--- src/rtl/hist_peak_builder.sv ---
// hist_peak_builder
//   Per-pixel coarse-bin histogram builder for the dToF pipeline. Timestamps arrive
//   interleaved pixel by pixel; after ACQ_NUM acquisitions each pixel's peak bin is
//   streamed out on a valid/ready port, then the histogram memory is cleared again.
//   Optional feature macro: HIST_PEAK_CNT_EN adds out_cnt (peak count of out_pixel).
module hist_peak_builder #(
   parameter int TS_W      = 10,
   parameter int BIN_W     = 6,
   parameter int PIXEL_NUM = 6,
   parameter int ACQ_NUM   = 2,
   parameter int CNT_W     = 8,
   localparam int PIX_W    = (PIXEL_NUM > 1) ? $clog2(PIXEL_NUM) : 1
) (
   input  logic             clk,
   input  logic             res,
   input  logic             wr_en,
   input  logic [TS_W-1:0]  data,
   output logic             in_ready,
   output logic             out_valid,
   input  logic             out_ready,
   output logic [PIX_W-1:0] out_pixel,
   output logic [BIN_W-1:0] out_bin,
`ifdef HIST_PEAK_CNT_EN
   output logic [CNT_W-1:0] out_cnt,
`endif
   output logic             frame_done,
   output logic             drop_err
);

   localparam int ACQ_W  = (ACQ_NUM > 1) ? $clog2(ACQ_NUM) : 1;
   localparam int ADDR_W = PIX_W + BIN_W;
   localparam int DEPTH  = PIXEL_NUM * (2 ** BIN_W);

   localparam logic [1:0] CLEAR = 2'd0;
   localparam logic [1:0] ACCUM = 2'd1;
   localparam logic [1:0] DRAIN = 2'd2;

   localparam logic [PIX_W-1:0]  PIX_LAST = PIX_W'(PIXEL_NUM - 1);
   localparam logic [ACQ_W-1:0]  ACQ_LAST = ACQ_W'(ACQ_NUM - 1);
   localparam logic [ADDR_W-1:0] CLR_LAST = ADDR_W'(DEPTH - 1);
   localparam logic [CNT_W-1:0]  CNT_MAX  = '1;

   logic [1:0]        state;
   logic [ADDR_W-1:0] clrAddr;
   logic [PIX_W-1:0]  pixCnt;
   logic [ACQ_W-1:0]  acqCnt;

   logic              s0Vld;
   logic              s0Last;
   logic [PIX_W-1:0]  s0Pix;
   logic [BIN_W-1:0]  s0Bin;
   logic [CNT_W-1:0]  s0Rd;

   logic              s1Vld;
   logic              s1Last;
   logic [PIX_W-1:0]  s1Pix;
   logic [BIN_W-1:0]  s1Bin;
   logic [CNT_W-1:0]  s1Old;
   logic [CNT_W-1:0]  s1New;

   logic [CNT_W-1:0]  histMem [DEPTH];
   logic [CNT_W-1:0]  maxCnt  [PIXEL_NUM];
   logic [BIN_W-1:0]  maxBin  [PIXEL_NUM];

   logic              accept;
   logic              lastAccept;
   logic              unusedData;

   assign accept     = wr_en && in_ready;
   assign lastAccept = accept && (pixCnt == PIX_LAST) && (acqCnt == ACQ_LAST);
   // Only the top BIN_W bits select a bin; the fine bits are intentionally dropped.
   assign unusedData = ^data;

   // Saturating increment in S1 and S0 read with same-address forwarding from S1
   always_comb begin
      s1New = (s1Old == CNT_MAX) ? s1Old : s1Old + 1'b1;
      if (s1Vld && (s1Pix == s0Pix) && (s1Bin == s0Bin))
         s0Rd = s1New;
      else
         s0Rd = histMem[{s0Pix, s0Bin}];
   end

   // Two-stage read-modify-write pipeline registers
   always_ff @(posedge clk or negedge res) begin
      if (!res) begin
         s0Vld  <= 1'b0;
         s0Last <= 1'b0;
         s0Pix  <= '0;
         s0Bin  <= '0;
         s1Vld  <= 1'b0;
         s1Last <= 1'b0;
         s1Pix  <= '0;
         s1Bin  <= '0;
         s1Old  <= '0;
      end else begin
         s0Vld  <= accept;
         s0Last <= lastAccept;
         if (accept) begin
            s0Pix <= pixCnt;
            s0Bin <= data[TS_W-1 -: BIN_W];
         end
         s1Vld  <= s0Vld;
         s1Last <= s0Vld && s0Last;
         if (s0Vld) begin
            s1Pix <= s0Pix;
            s1Bin <= s0Bin;
            s1Old <= s0Rd;
         end
      end
   end

   // Histogram memory: one word zeroed per CLEAR cycle, S1 write-back during ACCUM
   always_ff @(posedge clk) begin
      if (state == CLEAR)
         histMem[clrAddr] <= '0;
      else if (s1Vld)
         histMem[{s1Pix, s1Bin}] <= s1New;
   end

   // Per-pixel peak tracking; strict compare keeps the bin that reached a count first
   always_ff @(posedge clk) begin
      if (state == CLEAR) begin
         for (int unsigned i = 0; i < PIXEL_NUM; i++) begin
            maxCnt[i] <= '0;
            maxBin[i] <= '0;
         end
      end else if (s1Vld && (s1New > maxCnt[s1Pix])) begin
         maxCnt[s1Pix] <= s1New;
         maxBin[s1Pix] <= s1Bin;
      end
   end

   // Frame control: clear sweep, sample acceptance, result drain
   always_ff @(posedge clk or negedge res) begin
      if (!res) begin
         state      <= CLEAR;
         clrAddr    <= '0;
         pixCnt     <= '0;
         acqCnt     <= '0;
         in_ready   <= 1'b0;
         out_valid  <= 1'b0;
         out_pixel  <= '0;
         out_bin    <= '0;
`ifdef HIST_PEAK_CNT_EN
         out_cnt    <= '0;
`endif
         frame_done <= 1'b0;
         drop_err   <= 1'b0;
      end else begin
         frame_done <= 1'b0;
         if (wr_en && !in_ready)
            drop_err <= 1'b1;
         case (state)
            CLEAR: begin
               clrAddr <= clrAddr + 1'b1;
               if (clrAddr == CLR_LAST) begin
                  state    <= ACCUM;
                  in_ready <= 1'b1;
                  pixCnt   <= '0;
                  acqCnt   <= '0;
               end
            end
            ACCUM: begin
               if (accept) begin
                  if (pixCnt == PIX_LAST) begin
                     pixCnt <= '0;
                     acqCnt <= acqCnt + 1'b1;
                  end else begin
                     pixCnt <= pixCnt + 1'b1;
                  end
               end
               if (lastAccept)
                  in_ready <= 1'b0;
               if (s1Vld && s1Last) begin
                  state     <= DRAIN;
                  out_pixel <= '0;
               end
            end
            DRAIN: begin
               if (!out_valid) begin
                  out_valid <= 1'b1;
                  out_bin   <= maxBin[out_pixel];
`ifdef HIST_PEAK_CNT_EN
                  out_cnt   <= maxCnt[out_pixel];
`endif
               end else if (out_ready) begin
                  if (out_pixel == PIX_LAST) begin
                     out_valid  <= 1'b0;
                     frame_done <= 1'b1;
                     state      <= CLEAR;
                     clrAddr    <= '0;
                  end else begin
                     out_pixel <= out_pixel + 1'b1;
                     out_bin   <= maxBin[out_pixel + 1'b1];
`ifdef HIST_PEAK_CNT_EN
                     out_cnt   <= maxCnt[out_pixel + 1'b1];
`endif
                  end
               end
            end
            default: begin
               state   <= CLEAR;
               clrAddr <= '0;
            end
         endcase
      end
   end

endmodule

--- config.mk ---
export PLATFORM = ihp-sg13g2
export DESIGN_NAME = hist_peak_builder
export DESIGN_NICKNAME = d
export VERILOG_FILES = /design/src/rtl/hist_peak_builder.sv
export SDC_FILE = /design/constraint.sdc
export NUM_CORES = 2
export LEC_CHECK = 0
export BUFFER_PORTS_ARGS = -buffer_cell sg13g2_buf_1
export CAP_MARGIN = 0
export CORE_MARGIN = 20
export CORE_UTILIZATION = 60
export DETAILED_ROUTE_END_ITERATION = 10
export GPL_ROUTABILITY_DRIVEN = 0
export HOLD_SLACK_MARGIN = 0.02
export PLACE_DENSITY = 0.92
export SETUP_SLACK_MARGIN = 0.15
export SLEW_MARGIN = 20
export SYNTH_ARGS = -nofsm -noshare
export SYNTH_HDL_FRONTEND = slang
export SYNTH_SLANG_ARGS = --single-unit
export TNS_END_PERCENT = 50
--- constraint.sdc ---
create_clock -name clk -period 3.8 [get_ports clk]
set_input_delay 0.19 -clock clk [delete_from_list [all_inputs] [get_ports clk]]
set_output_delay 0.19 -clock clk [all_outputs]
set_load 0.03 [all_outputs]
Yosys cells after proc, flatten, opt, wreduce, memory -nomap -nowiden
Memories as Yosys holds them, arrays and structs flattened.
Cells that the tools add are included.
{ "word_totals": {"mem_count": 3, "out_inout_bits": 13, "mem_bits_rw": 3156, "ff_bits": 58} }
{ "op_classes": {"mux": 55, "eq_ne": 19, "magnitude_cmp": 1, "n_reduce_logical": 23, "add_sub_neg": 5, "n_bitwise": 1} }
{ "memory_table": {"columns": ["name", "depth", "word_bits", "read_ports", "rd_clocked_by_memory_dff", "wr", "line", "text"], "rows": [
  ["histMem", 384, 8, 1, 0, 1, "61", "logic [CNT_W-1:0] histMem [DEPTH];"],
  ["maxCnt", 6, 8, 1, 0, 6, "62", "logic [CNT_W-1:0] maxCnt [PIXEL_NUM];"],
  ["maxBin", 6, 6, 2, 0, 6, "63", "logic [BIN_W-1:0] maxBin [PIXEL_NUM];"]
]} }
{ "ops": {"columns": ["op", "n"], "rows": [
  ["9-bit two-way mux", 4],
  ["8-bit two-way mux", 4],
  ["3-bit two-way mux", 9],
  ["9-bit one-hot mux with 3 select lines", 1],
  ["6-bit two-way mux", 4],
  ["1-bit two-way mux", 23],
  ["2-bit inequality test, second input constant", 9],
  ["8-bit OR reduction", 2],
  ["3-bit one-hot mux with 2 select lines", 2],
  ["2-bit two-way mux", 5],
  ["5-bit AND reduction", 2],
  ["9-bit by 1-bit adder with 9-bit output, second input constant", 1],
  ["9-bit equality test, second input constant", 1],
  ["1-bit logical AND", 9],
  ["3-bit AND reduction", 3],
  ["8-bit by 1-bit adder with 8-bit output, second input constant", 1],
  ["8-bit equality test, second input constant", 1],
  ["8-bit > comparator", 1],
  ["4-bit AND reduction", 2],
  ["3-bit by 1-bit adder with 3-bit output, second input constant", 2],
  ["3-bit equality test, second input constant", 2],
  ["6-bit equality test", 1],
  ["2-bit one-hot mux with 3 select lines", 1],
  ["6-bit OR reduction", 1],
  ["10 further kinds", 13]
]} }

Depth between registers and ports, before layout
{ "logic_depth": {"ltp_word": 9, "mapped_depth": 16, "mapped_depth_nobuf": 8} }

Least setup slack after synthesis
OpenSTA, ideal clock, no wires.
{ "synth_path": {"path_kind": "register -> register", "startpoint": "register s1Old[0]", "endpoint": "memory maxBin[0][2]", "setup_slack_ns": 1.869, "path_stages_with_launch": 17, "required_ns": 3.681, "arrival_time_ns": 1.812, "path_buffers": 8, "setup_ns": 0.119, "cell_sequence": "dfrbpq_1 -> buf_16 -> and4_1 -> buf_8 -> and4_1 -> buf_8 -> or2_2 -> buf_8 -> a221oi_1 -> or3_1 -> buf_4 -> o21ai_1 -> buf_8 -> a21oi_2 -> buf_8 -> buf_16 -> mux2_1"} }
{ "synth_rtl": {"columns": ["element", "line", "text"], "rows": [
  ["start: declaration", "58", "logic [CNT_W-1:0] s1Old;"],
  ["start signal: assignment", "107", "s1Old <= s0Rd;"],
  ["end: declaration", "63", null]
]} }

Worst setup path after layout
{ "layout_path": {"startpoint": "register state[1]", "endpoint": "memory histMem[48][0]"} }
{ "layout_via": {"elab_chain_cells": 5, "elab_cells_between_ends": 9, "cone_classes": "7 x mux; 2 x reduce/logical"} }
{ "layout_lines": {"columns": ["element", "line", "text"], "rows": [
  ["start: declaration", "43", "logic [1:0] state;"],
  ["start signal: assignment", "136", "state <= CLEAR;"],
  ["start signal: assignment", "157", "state <= ACCUM;"],
  ["start signal: assignment", "175", "state <= DRAIN;"],
  ["2-bit logical NOT (*)", "114", "if (state == CLEAR)"],
  ["1-bit two-way mux", "114", null],
  ["1-bit two-way mux (implied by the code)", "117", "histMem[{s1Pix, s1Bin}] <= s1New;"],
  ["8-bit OR reduction (no source line)", null, null],
  ["8-bit two-way mux (no source line), or another cell as far along", null, null],
  ["end: declaration", "61", null]
]} }
Mark *: on every way between the ends. The rest lies on a longest branch, timed or not.

==> out/metrics.csv <==
stage,metric,value,unit
status,status,finished with violations,
status,violations,fanout limit,
setup_path,critPathKind,reg -> reg,
pwr,p_int,69.2,mW
timing,fin_skew,32.4,ps
logic_synthesis,synthFlopType,dfrbpq_1,
setup_path,required,4170,ps
logic_synthesis,synthTopCellsByArea,"dfrbpq_1 (57%), mux2_1 (13%), mux4_1 (12%)",
setup_path,critPathLaunchType,register,
setup_path,r2r_end,histMem[48][0]$_DFFE_PP_,
timing,timing.hold.ws,281,ps
worst_hold_path,hold_path_class,reg -> reg,
timing,fin_crit,3540,ps
flow_run,cap_viol_max_count,0,
pwr,pwr-share-comb,7.1,%
logic_synthesis,synthCells,11745,
floorplanning,ios,27,
setup_path,critPathArrivalTime,3910,ps
floorplanning,row_count,180,
timing,tightest_slew,1320,ps
global_routing,grt_max_degree,17,
global_routing,groute.usage.overall,17.3,%
pwr,clock_power_share,37.3,%
clocking,cts_tree,done,
routing,ant_nets,0,
timing,hold_viol,0,
floorplanning,start_util,60.3,%
placement,place_area,0.299,mm2
setup_path,r2r_slack,260,ps
clocking,cts_buffers,487,
routing,vias,117286,
pwr,vdd_drop_max,16.2,mV
logic_synthesis,yosysMostFrequentCell,dfrbpq_1,
pwr,p_per_area,259,mW/mm2
pwr,sw_frac_of_total,17.3,%
logic_synthesis,syn_area,0.281,mm2
floorplanning,die_area,0.524,mm2
finish,area_growth,15.3,%
placement,placed_cells,15094,
clocking,clock_latency,510,ps
global_routing,grt_pass1_vias,113591,
routing,drt-initial-drc-count,12323,
logic_synthesis,synth_top_cell_by_area,dfrbpq_1,
setup_path,r2r_start,state[1]$_DFFE_PN0P_,
placement,hpwl,463000,um
timing,fin_crit_sh,93.1,%
floorplanning,die_w,724,um
timing,drv_fanout,2,
logic_synthesis,synthTopCellsByCount,"dfrbpq_1 (3242), mux2_1 (2024), nand2_1 (1575)",
setup_path,critical_path.endpoint_type,register,
logic_synthesis,ys_types,38,
routing,post-route-drc-count,0,
pwr,leakage,11600,nW
clocking,htree_levels,6,
logic_synthesis,synth-seq-cells,3242,
floorplanning,tap_cells,0,
pwr,power_frac_seq,55.6,%
finish,layout.cells.non_filler,15639,
clocking,cts.path.max_buffers,4,
timing,setup_viol,0,
setup_path,cp_max_fo,8,
pwr,power_switching,14.5,mW
timing,drv_slew,0,
routing,metal2Wirelength,334000,um
finish,drive_gt1_share,4.92,%
routing,via_per_inst,7.50,
timing,rsz0062_at_grt,yes,
worst_hold_path,hold_depth,2,
logic_synthesis,ys_seq_area_share,56.6,%
global_routing,antenna_found_initial,8,
finish,final_area,0.323,mm2
timing,setup_tns,0,ps
finish,nets,15606,
worst_hold_path,whs_endpoint,histMem[134][4]$_DFFE_PP_,
floorplanning,core,0.465,mm2
worst_hold_path,min_from,histMem[134][4]$_DFFE_PP_,
routing,wl_metal3,288000,um
global_routing,gr-total-overflow,0,
logic_synthesis,synth_warnings,1,
timing,fmax,283,MHz
floorplanning,die_y,724,um
clocking,path_clk_slew,30,ps
logic_synthesis,synth_top_area_share,56.6,%
routing,avgRoutedWirePerCell,46.9,um
logic_synthesis,avgSynthCellArea,23.9,um2
routing,firstDrtPassIters,7,
clocking,clkSinkCount,3242,
timing,max_slew_margin,47.3,%
placement,io_buffer_count,22,
routing,metal4WireLength,105000,um
global_routing,grt_pass1_wl,1040000,um
routing,wl,734000,um
clocking,clock-root-buffer,buf_16,
setup_path,ff2ff_path_depth,12,
==> sequential cells by signal (all words and copies together) (netlist names), 2 cells and up <==
signal and cells:
s1Pix 3, out_pixel 3, clrAddr 9, s1Bin 6, s0Bin 6, s1Old 8, pixCnt 3, out_bin 6
maxBin 48, s0Pix 3, state 2, histMem 3072, maxCnt 64
==> routing by layer <==
layer	vias up	track usage, %	part of all wire [%]
Metal5	-	0.234	0.83
Metal4	565	4.97	14
Metal3	9869	24.5	39
Metal2	57035	41.4	46
Metal1	49817	-	-
==> cell families after synthesis <==
family                 after synthesis  synth area share, %
XOR/XNOR                            12               0.0621
flip-flops                        3242                 56.6
multiplexers                      2886                 24.8
AO/OA/AOI/OAI                     1712                 5.76
other                                1              0.00259
AND/OR/NAND/NOR                   2408                 6.64
buffers and inverters             1484                 6.12
==> how the worst max path moves through the flow <==
stage,to,cells past startpoint,startpoint,slack (ps)
finish,histMem[48][0]$_DFFE_PP_,12,state[1]$_DFFE_PN0P_,260
global route,histMem[19][7]$_DFFE_PP_,11,state[1]$_DFFE_PN0P_,130
CTS,histMem[73][3]$_DFFE_PP_,15,state[1]$_DFFE_PN0P_,320
detailed placement,histMem[73][3]$_DFFE_PP_,15,state[1]$_DFFE_PN0P_,500
global placement,s1Old[3]$_DFFE_PN0P_,10,s0Bin[1]$_DFFE_PN0P_,560
floorplan,maxBin[0][2]$_SDFFCE_PN0P_,16,s1Old[0]$_DFFE_PN0P_,1870
==> what timing repair did <==
item	in CTS	in global routing
endpoints found under the setup margin	0	24
hold buffers	9	0
endpoints found under the hold margin	18	0
setup buffers	0	0
gates resized for setup	0	3
==> stage by stage <==
step | total power, mW | setup slack, ps | util, %
4_1_cts | 83.0 | 323 | 69.5
6_report | 83.8 | 260 | 69.5
5_1_grt | 84.6 | 129 | 69.5
3_3_place_gp | 52.4 | 558 | 64.3
3_5_place_dp | 52.4 | 503 | 64.3
2_1_floorplan | 51.0 | 1870 | -
==> cell usage in the layout, fill, tap and decap left out, types with 4 or more instances in the layout <==
master and instances:
mux4_1 862, and4_1 7, nand3b_1 7, or3_1 5, or2_1 31, buf_2 175
tiehi 3184, a21oi_2 8, inv_1 34, a21o_1 22, nand2b_1 84, dfrbpq_1 3242
antennanp 4, a221oi_1 52, xnor2_1 10, buf_4 28, dlygate4sd3_1 9, nor2b_1 71
buf_16 530, nor3_1 52, nand3_1 80, nor4_1 15, nor2_1 306, o21ai_1 1437
nand4_1 36, a22oi_1 129, mux2_1 2024, buf_8 18, and2_1 126, buf_1 1395
nand2_1 1575, a21oi_1 64
==> layout make-up <==
cell class / instances / area [um2]
sequential: 3242 / 159000
fill: 16557 / 142000
multi-input combinational: 7018 / 105000
tie: 3184 / 23100
antenna: 4 / 21.8
timing repair buffer: 1625 / 12700
clock buffer: 530 / 24000
inverter: 34 / 187
clock inverter: 2 / 12.7
==> critical path: stages, from the launching register on <==
cell and delay [ps]:
dfrbpq_1 210, or2_1 210, nand2_1 240, buf_1 180
buf_1 170, buf_1 170, nor2_1 240, a21o_1 470
nand2_1 350, buf_1 190, buf_1 190, nor2_1 510
mux2_1 280
==> power by group through the flow <==
stage                     logic (mW)  clock network [mW]  registers (mW)
after global placement          5.42                   0            47.0
after global routing            6.06                31.9            46.6
after floorplan                 4.10                   0            46.9
final                           5.94                31.2            46.6
after detailed placement        5.48                   0            47.0
after CTS                       5.61                30.8            46.6
No activity file was read; power rests on OpenSTA's default activity.
